$ cat src/rtl/pll_lock_sequencer.sv
// pll_lock_sequencer
// Brings up an iCE40 PLL from the board reference clock: pulses RESETB, waits
// for LOCK, qualifies it as stable, then releases the downstream system reset.
// Supervises lock while running and relocks on loss, with bounded retries and
// a sticky fault.
//
// Optional feature macro: PLL_SEQ_DYNDELAY_EN
//   When defined, a 4-phase cfg_req/cfg_ack handshake loads a new DYNAMICDELAY
//   value and forces a full relock around the change. When undefined the
//   handshake is inert: cfg_ack=0 and pll_dyndelay=0.

module pll_lock_sequencer #(
    parameter int RESET_CYCLES  = 16,
    parameter int LOCK_TIMEOUT  = 4096,
    parameter int STABLE_CYCLES = 256,
    parameter int MAX_RETRIES   = 3
) (
    input  logic       clk,
    input  logic       reset,
    input  logic       pll_lock,
    input  logic       restart,
    input  logic       cfg_req,
    input  logic [7:0] cfg_delay,
    output logic       pll_resetb,
    output logic [7:0] pll_dyndelay,
    output logic       sys_reset,
    output logic       locked,
    output logic       fault,
    output logic [3:0] retry_count,
    output logic       cfg_ack
);

    // The single shared counter must reach (largest duration - 1).
    localparam int CNT_MAX_P =
        (RESET_CYCLES > LOCK_TIMEOUT)
            ? ((RESET_CYCLES > STABLE_CYCLES) ? RESET_CYCLES : STABLE_CYCLES)
            : ((LOCK_TIMEOUT > STABLE_CYCLES) ? LOCK_TIMEOUT : STABLE_CYCLES);
    localparam int CNT_W = (CNT_MAX_P > 1) ? $clog2(CNT_MAX_P) : 1;

    localparam logic [CNT_W-1:0] CNT_SAT      = {CNT_W{1'b1}};
    localparam logic [CNT_W-1:0] RESET_LAST   = CNT_W'(RESET_CYCLES - 1);
    localparam logic [CNT_W-1:0] TIMEOUT_LAST = CNT_W'(LOCK_TIMEOUT - 1);
    localparam logic [CNT_W-1:0] STABLE_LAST  = CNT_W'(STABLE_CYCLES - 1);
    localparam logic [3:0]       RETRY_LIMIT  = 4'(MAX_RETRIES);

    typedef enum logic [2:0] {
        S_RESET     = 3'd0,
        S_WAIT_LOCK = 3'd1,
        S_STABLE    = 3'd2,
        S_RUN       = 3'd3,
        S_FAULT     = 3'd4
    } state_t;

    state_t           state_reg;
    state_t           state_next;
    logic [CNT_W-1:0] counter_reg;
    logic             clear_cnt;
    logic [3:0]       retry_reg;
    logic [3:0]       retry_next;
    logic             attempt_failed;

    logic             lock_meta_reg;
    logic             lock_s_reg;

    logic             pll_resetb_reg;
    logic             sys_reset_reg;
    logic             locked_reg;
    logic             fault_reg;

    // cfg_take: a config request may be accepted this cycle (RUN only).
    // cfg_accept: the FSM actually took it (nothing of higher priority won).
    logic             cfg_take;
    logic             cfg_accept;

    // Two-flop synchroniser for the asynchronous PLL LOCK output.
    always_ff @(posedge clk or posedge reset) begin
        if (reset) begin
            lock_meta_reg <= 1'b0;
            lock_s_reg    <= 1'b0;
        end else begin
            lock_meta_reg <= pll_lock;
            lock_s_reg    <= lock_meta_reg;
        end
    end

    // Next-state, retry accounting and config acceptance; restart wins over
    // everything inside the FSM, lock loss wins over a config request.
    always_comb begin
        state_next     = state_reg;
        retry_next     = retry_reg;
        clear_cnt      = 1'b0;
        cfg_accept     = 1'b0;
        attempt_failed = 1'b0;

        if (restart) begin
            state_next = S_RESET;
            retry_next = 4'd0;
            clear_cnt  = 1'b1;
        end else begin
            case (state_reg)
                S_RESET: begin
                    if (counter_reg == RESET_LAST) begin
                        state_next = S_WAIT_LOCK;
                    end
                end
                S_WAIT_LOCK: begin
                    if (lock_s_reg) begin
                        state_next = S_STABLE;
                    end else if (counter_reg == TIMEOUT_LAST) begin
                        attempt_failed = 1'b1;
                    end
                end
                S_STABLE: begin
                    if (!lock_s_reg) begin
                        attempt_failed = 1'b1;
                    end else if (counter_reg == STABLE_LAST) begin
                        state_next = S_RUN;
                    end
                end
                S_RUN: begin
                    if (!lock_s_reg) begin
                        state_next = S_RESET;
                        retry_next = 4'd0;
                    end else if (cfg_take) begin
                        state_next = S_RESET;
                        retry_next = 4'd0;
                        cfg_accept = 1'b1;
                    end
                end
                S_FAULT: begin
                    state_next = S_FAULT;
                end
                default: begin
                    state_next = S_RESET;
                end
            endcase

            // A failed attempt either retries from S_RESET or gives up.
            if (attempt_failed) begin
                if (retry_reg >= RETRY_LIMIT) begin
                    state_next = S_FAULT;
                end else begin
                    state_next = S_RESET;
                    retry_next = (retry_reg != 4'hF) ? retry_reg + 4'd1 : retry_reg;
                end
            end
        end

        if (state_next != state_reg) begin
            clear_cnt = 1'b1;
        end
    end

    // State and retry registers.
    always_ff @(posedge clk or posedge reset) begin
        if (reset) begin
            state_reg <= S_RESET;
            retry_reg <= 4'd0;
        end else begin
            state_reg <= state_next;
            retry_reg <= retry_next;
        end
    end

    // Shared duration counter: cleared on every state change, saturates.
    always_ff @(posedge clk or posedge reset) begin
        if (reset) begin
            counter_reg <= '0;
        end else if (clear_cnt) begin
            counter_reg <= '0;
        end else if (counter_reg != CNT_SAT) begin
            counter_reg <= counter_reg + CNT_W'(1);
        end
    end

    // Outputs are decoded from the next state so they change on the same
    // edge as the state itself (lock loss shows on sys_reset 3 edges after
    // pll_lock falls: two sync flops plus the transition edge).
    always_ff @(posedge clk or posedge reset) begin
        if (reset) begin
            pll_resetb_reg <= 1'b0;
            sys_reset_reg  <= 1'b1;
            locked_reg     <= 1'b0;
            fault_reg      <= 1'b0;
        end else begin
            pll_resetb_reg <= (state_next == S_WAIT_LOCK) ||
                              (state_next == S_STABLE)    ||
                              (state_next == S_RUN);
            sys_reset_reg  <= (state_next != S_RUN);
            locked_reg     <= (state_next == S_RUN);
            fault_reg      <= (state_next == S_FAULT);
        end
    end

    assign pll_resetb  = pll_resetb_reg;
    assign sys_reset   = sys_reset_reg;
    assign locked      = locked_reg;
    assign fault       = fault_reg;
    assign retry_count = retry_reg;

`ifdef PLL_SEQ_DYNDELAY_EN
    logic [7:0] dyndelay_reg;
    logic       cfg_ack_reg;
    // cfg_busy_reg: a request was accepted and its relock has not reached RUN.
    logic       cfg_busy_reg;

    // Only a fresh request (ack low, nothing in flight) is taken, in RUN.
    assign cfg_take = (state_reg == S_RUN) && cfg_req && !cfg_ack_reg && !cfg_busy_reg;

    // Delay register and 4-phase handshake; fault or restart cancels an
    // in-flight request so it is re-taken from RUN while cfg_req stays high.
    always_ff @(posedge clk or posedge reset) begin
        if (reset) begin
            dyndelay_reg <= 8'd0;
            cfg_ack_reg  <= 1'b0;
            cfg_busy_reg <= 1'b0;
        end else if (restart || (state_next == S_FAULT)) begin
            cfg_ack_reg  <= 1'b0;
            cfg_busy_reg <= 1'b0;
        end else if (cfg_accept) begin
            dyndelay_reg <= cfg_delay;
            cfg_busy_reg <= 1'b1;
        end else if (cfg_busy_reg && (state_next == S_RUN) && (state_reg != S_RUN)) begin
            cfg_ack_reg  <= 1'b1;
            cfg_busy_reg <= 1'b0;
        end else if (cfg_ack_reg && !cfg_req) begin
            cfg_ack_reg  <= 1'b0;
        end
    end

    assign pll_dyndelay = dyndelay_reg;
    assign cfg_ack      = cfg_ack_reg;
`else
    // Feature disabled: handshake inputs are deliberately ignored.
    logic cfg_unused;

    assign cfg_take     = 1'b0;
    assign cfg_unused   = ^{cfg_req, cfg_delay, cfg_accept};
    assign pll_dyndelay = 8'd0;
    assign cfg_ack      = 1'b0;
`endif

endmodule

$ cat config.mk
export PLATFORM = ihp-sg13g2
export DESIGN_NAME = pll_lock_sequencer
export DESIGN_NICKNAME = d
export VERILOG_FILES = /design/src/rtl/pll_lock_sequencer.sv
export SDC_FILE = /design/constraint.sdc
export NUM_CORES = 1
export LEC_CHECK = 0
export BUFFER_PORTS_ARGS = -buffer_cell sg13g2_buf_2
export CORE_MARGIN = 24
export CORE_UTILIZATION = 35
export CTS_CLUSTER_SIZE = 4
export DETAILED_ROUTE_END_ITERATION = 8
export GPL_ROUTABILITY_DRIVEN = 0
export GPL_TIMING_DRIVEN = 0
export PLACE_DENSITY_LB_ADDON = 0.15
export RECOVER_POWER = 25
export SYNTH_ARGS = -nofsm -noshare
export SYNTH_HDL_FRONTEND = slang
export SYNTH_SLANG_ARGS = --single-unit
$ cat constraint.sdc
create_clock -name clk -period 1.35 [get_ports clk]
set_clock_uncertainty 0.15 [all_clocks]
set_input_delay 0.0675 -clock clk [delete_from_list [all_inputs] [get_ports clk]]
set_output_delay 0.0675 -clock clk [all_outputs]
set_load 0.01 [all_outputs]
**After elaboration in Yosys (flattened, before gate mapping)**

Index checks and enable logic that the tools add are counted.

- Bits in registers: 25
- Bits of input ports: 13
- Output and inout port bits: 17
- Word-level logic and storage cells: 56

- Add/sub/neg operators: 2
- $lt $le $gt $ge: 1
- Equality and inequality tests: 16
- Multiplexer cells: 24
- Reduce and logical (&&, ||, !) cells: 4

Operator list:

| operator | count |
|---|---|
| 2-to-1 mux 12 bit | 2 |
| 2-to-1 mux 3 bit | 8 |
| 2-to-1 mux 4 bit | 6 |
| one-hot mux 3 bit (5 select lines) | 1 |
| adder 12 x 1 -> 12 bit, second input constant | 1 |
| equality test 12 bit, second input constant | 1 |
| equality test 12 x 4 -> 1 bit, second input constant | 1 |
| equality test 12 x 8 -> 1 bit, second input constant | 1 |
| equality test 3 x 2 -> 1 bit, second input constant | 4 |
| != test 12 bit, second input constant | 1 |
| equality test 3 x 1 -> 1 bit, second input constant | 2 |
| equality test 3 bit, second input constant | 2 |
| 2-to-1 mux 1 bit | 6 |
| adder 4 x 1 -> 4 bit, second input constant | 1 |
| greater-or-equal comparator 4 x 2 -> 1 bit, second input constant | 1 |
| != test 4 x 2 -> 1 bit, second input constant | 1 |
| != test 4 bit, second input constant | 1 |
| logical NOT 3 bit | 1 |
| != test 3 x 2 -> 1 bit, second input constant | 1 |
| != test 3 bit | 1 |
| logical OR 1 bit | 2 |
| one-hot mux 1 bit (2 select lines) | 1 |
| nonzero test 2 bit | 1 |

**Longest topological paths before layout**

- Depth after elaboration: 10
- Mapped depth: 6
- Depth with buffers taken out: 5

**Worst setup path before layout**

OpenSTA, ideal clock, no wires.

- Kind: reg2reg
- Start: register counter_reg[0]
- End: register counter_reg[1]
- Library setup time: 0.138 ns
- Data arrival time: 0.966 ns
- Data required time: 1.062 ns
- Setup slack: 0.095 ns
- Cell stages (with the launch flop): 7
- Path buffers: 1
- Clock period less this slack: 1.255 ns
- Cell sequence: dfrbpq_1 nand4_1 nand2b_1 a21oi_2 o21ai_1 buf_4 a221oi_1

- Word-level cells in the longest chain between the ends: 10
- Elaborated cells on any way between the ends: 20
- Those cells by class: add/sub (1); eq/ne (5); mux (13); reduce/logical (1)

Ends and longest elaborated chain:

| element | RTL line | RTL |
|---|---|---|
| start: declaration | 56 | `logic [CNT_W-1:0] counter_reg;` |
| start signal: assignment | 172 | `counter_reg <= counter_reg + CNT_W'(1);` |
| equality test 12 bit | 109 | `end else if (counter_reg == TIMEOUT_LAST) begin` |
| 2-to-1 mux 1 bit | 109 |  |
| 2-to-1 mux 1 bit | 107 | `if (lock_s_reg) begin` |
| one-hot mux 1 bit (2 select lines) | 100 | `case (state_reg)` |
| 2-to-1 mux 1 bit | 95 | `if (restart) begin` |
| 2-to-1 mux 3 bit | 139 | `if (attempt_failed) begin` |
| 2-to-1 mux 3 bit | 95 |  |
| != test 3 bit | 149 | `if (state_next != state_reg) begin` |
| 2-to-1 mux 1 bit | 149 |  |
| 2-to-1 mux 12 bit / nonzero test 2 bit (equally long branches) | -- |  |

Several ways; a longest one is shown, not always the timed one. The select of a mux whose other input is x is not followed.
A chain may end at the register's enable or synchronous reset.

**Worst setup path in the final report**

Same ends and word-level chain as after synthesis.

==> results_tabular.tex <==
\begin{tabular}{lr}
\hline
Metric & Value \\
\hline
\multicolumn{2}{l}{\textbf{Status}} \\
Status & finished, final reports clean \\
\multicolumn{2}{l}{\textbf{Setup path}} \\
Kind of capture point of the worst setup path & flop \\
Total buffers and inverters traversed by the critical path & 3 \\
Category of the critical setup timing path & reg2reg \\
WP data arrival & around 1.2 ns \\
Slowest cell on crit path & dfrbpq\_2 \\
Kind of cell with the highest combined delay on the critical path & compound AO/OA/AOI/OAI gates \\
Required time of the worst setup path & 1.25 ns \\
Kind of launch point of the worst setup path & flop \\
CP cell instances & nand4\_1 > buf\_2 > nand2b\_1 > a21oi\_2 > o21ai\_1 > buf\_4 > buf\_8 > a221oi\_1 \\
Biggest cell delay along the critical path & about 0.20 ns \\
Max Fanout on Critical Path & 8 \\
\multicolumn{2}{l}{\textbf{Clock tree}} \\
TritonCTS clock tree & built \\
Clk Latency, worst-skew pair & 0.19 ns \\
Clock transition at the registers of the reported paths & 0.05 ns \\
Number of clock buffers inserted by TritonCTS & 5 \\
Number of clock sinks seen by CTS & 24 \\
Maximum count of clock buffers along a single path & 2 \\
Root buffer selected by CTS & buf\_4 \\
Clock H-tree levels & 2 \\
\multicolumn{2}{l}{\textbf{Placed design}} \\
Placed wire-length estimate after detailed placement & 2930 microns \\
Count of buffers inserted at the top-level ports & 11 \\
\multicolumn{2}{l}{\textbf{Die}} \\
Core Footprint & 5990 sq um \\
Die span in x & 127 microns \\
Number of cell rows & 20 \\
Starting utilization of the core area & 36.7\% \\
Number of primary I/O pins & 30 \\
Die height & approximately 130 microns \\
Num tapcells & 0 \\
Die ar. & 16200 sq um \\
\multicolumn{2}{l}{\textbf{Power and ir drop}} \\
Net switching power & roughly 0.18 mW \\
Relative contribution of sequential cells to total power & 74.5\% \\
Switching share of total power & 13.7\% \\
Static Leak & between 200 and 250 nW \\
Power share of the clock group & 21.5\% \\
Peak ir drop on the vdd network & 2.61 mV \\
Combinational share of power & 4.0\% \\
Internal power consumption & between 1 and 1.5 mW \\
Power per standard cell area & 471 nW/um\^{}2 \\
Overall power of the completed layout & about 1.3 mW \\
\multicolumn{2}{l}{\textbf{Cells and area}} \\
Commonest cells after routing, fill and taps aside & buf\_1 (33), nor2\_1 (13), dfrbpq\_2 (13), buf\_2 (13), dfrbpq\_1 (11) \\
Final \#Nets & 200 \\
Commonest non-fill, non-tap cell in the layout & buf\_1 \\
Max reg flops & 12 \\
Post-synthesis to final-layout area growth & 26.4\% \\
Share of final-layout standard cells stronger than drive strength 1 & 24.3\% \\
Diode insertion count for antenna repair & 0 \\
\multicolumn{2}{l}{\textbf{Flow run}} \\
Max-capacitance violation count & 0 \\
\multicolumn{2}{l}{\textbf{Timing}} \\
Crit path time final & 1.33 ns \\
Unrepaired setup endpoints after global routing & yes \\
Number of max-fanout violations in the final report & 0 \\
Smallest hold slack & about 0.047 ns \\
Final number of max-transition violations & 0 \\
Max transition margin & 90.6\% \\
Post-route clock period utilization & 98.8\% \\
Number of hold violations in the final report & 0 \\
Actual transition at the worst max-transition pin & 0.234 ns \\
Maximum clock frequency & roughly 0.75 GHz \\
Post-Route Setup TNS & 0 ns \\
Setup violation total in the final timing report & 0 \\
\multicolumn{2}{l}{\textbf{Synth}} \\
Post-synth cell types & 29 \\
Mean cell area of the mapped netlist & about 17 sq um \\
Yosys Warn Count & 1 \\
Dominant register cell in the synthesized netlist & dfrbpq\_1 \\
Mapped Cells & 131 \\
Library cell occupying the most area in the post-synthesis netlist & dfrbpq\_1 \\
Portion of the post-synthesis area used by sequential elements & 53.6\% \\
Synthesized cell area & between 2000 and 2500 sq um \\
Flops \& latches, synth & 24 \\
Fraction of synthesized cell area taken by the top area cell type & 53.6\% \\
Leading cell types by total area after synthesis & dfrbpq\_1 (54\%), nor2\_1 (4.6\%), a21oi\_1 (4.1\%), buf\_1 (3.0\%), a21o\_1 (2.9\%) \\
\multicolumn{2}{l}{\textbf{Drt}} \\
DRC violation total after the first TritonRoute iteration & 52 \\
Number of nets still failing antenna checks after routing & 0 \\
Drt pass-1 iters & 4 \\
Remaining DRCs & 0 \\
Vias after detailed routing & 1080 \\
Wire length after detailed routing & around 4200 microns \\
WL per Instance & around 23 microns \\
Post-detailed-route via-to-cell ratio & 5.84 \\
\multicolumn{2}{l}{\textbf{Global route}} \\
Gr busiest metal & Metal2 \\
Number of global-route vias before repair & between 1000 and 1500 \\
Global-route congestion overflow total & 0 \\
First-pass GRT wire length & 6360 microns \\
Metal2 GRT Util & 8.42\% \\
Metal4 layer usage reported by global route & 0\% \\
Global routing usage summed across all routing layers & around 3.6\% \\
Initial antenna violation count & 0 \\
Metal3 routing resource usage after global routing & 6.25\% \\
Largest net degree at the start of global routing & 9 \\
\multicolumn{2}{l}{\textbf{Hold path}} \\
Hold Crit Class & reg2reg \\
\hline
\end{tabular}
==> worst reg2reg max path: cells and delay by family, from the launching register on <==
family,cells,stage delay (ns)
buffers and inverters,3,0.30
AND/OR/NAND/NOR,2,0.22
flip-flops,1,0.20
AO/OA/AOI/OAI,3,0.33
==> layout make-up <==
type | instances | area, sq um
plain buffers | 10 | 79.8
clock buffers | 5 | 72.6
fillers | 374 | 3210
inverters | 7 | 38.1
multi-input cells | 88 | 943
flip-flops and latches | 24 | 1200
tie cells | 9 | 65.3
repair buffers | 42 | 377
==> stage by stage <==
step                      setup slack [ns]  instances  util [%]  instance area (sq um)
final                               0.0164        185      46.4                   2780
after global routing               -0.0666        185      46.4                   2780
after CTS                          0.00401        170      43.4                   2600
after detailed placement            -0.272        157      40.2                   2400
after global placement              -0.101        150      39.3                   2350
after floorplan                     0.0954        139         -                   2250
==> cells in the mapped netlist (3+ instances only) <==
cell type and count:
a21oi_1 10, nand4_1 5, inv_1 7, nand2b_1 3
nor3_1 5, nor2_1 14, nor4_1 4, dfrbpq_1 24
nor2b_1 3, and2_1 5, nand2_1 6, buf_1 9
a22oi_1 3, a21o_1 5, a221oi_1 4, o21ai_1 6
==> repair_timing <==
action,4_1_cts,5_1_grt
setup buffers,6,17
endpoints found under the hold margin,8,0
pin swaps,4,16
gates resized for setup,12,18
hold buffers,2,0
setup endpoints to repair,15,13
==> final timing paths <==
path                                startpoint              end  slack, ns  cells past startpoint
min in group asynchronous                reset   counter_reg[8]       0.09                      3
worst min-delay path             lock_meta_reg       lock_s_reg       0.05                      0
worst max-delay path            counter_reg[0]   counter_reg[1]       0.02                      8
worst max register to register  counter_reg[0]   counter_reg[1]       0.02                      8
max in group asynchronous                reset  counter_reg[10]       0.66                      4
worst min register to register   lock_meta_reg       lock_s_reg       0.05                      0
==> per-layer routing <==
metal	part of all wire [%]	vias to the layer above	wire length [microns]
Metal1	-	577	-
Metal2	50	478	2120
Metal5	0	-	0
Metal3	47	25	1970
Metal4	3.5	0	147
==> power by group through the flow <==
stage / Clock, mW / Sequential, mW / Combinational, mW
6_report: 0.281 / 0.974 / 0.0524
5_1_grt: 0.320 / 0.973 / 0.0590
4_1_cts: 0.294 / 0.971 / 0.0469
3_5_place_dp: 0 / 0.982 / 0.0429
3_3_place_gp: 0 / 0.983 / 0.0381
2_1_floorplan: 0 / 0.982 / 0.0293
==> kinds of logic after synthesis <==
group           synth area share (%)
simple gates                    23.4
compound gates                  14.3
flops                           53.6
buf+inv                         5.79
xor+xnor                        2.64
other cells                    0.331
No activity file was read; power rests on OpenSTA's default activity.
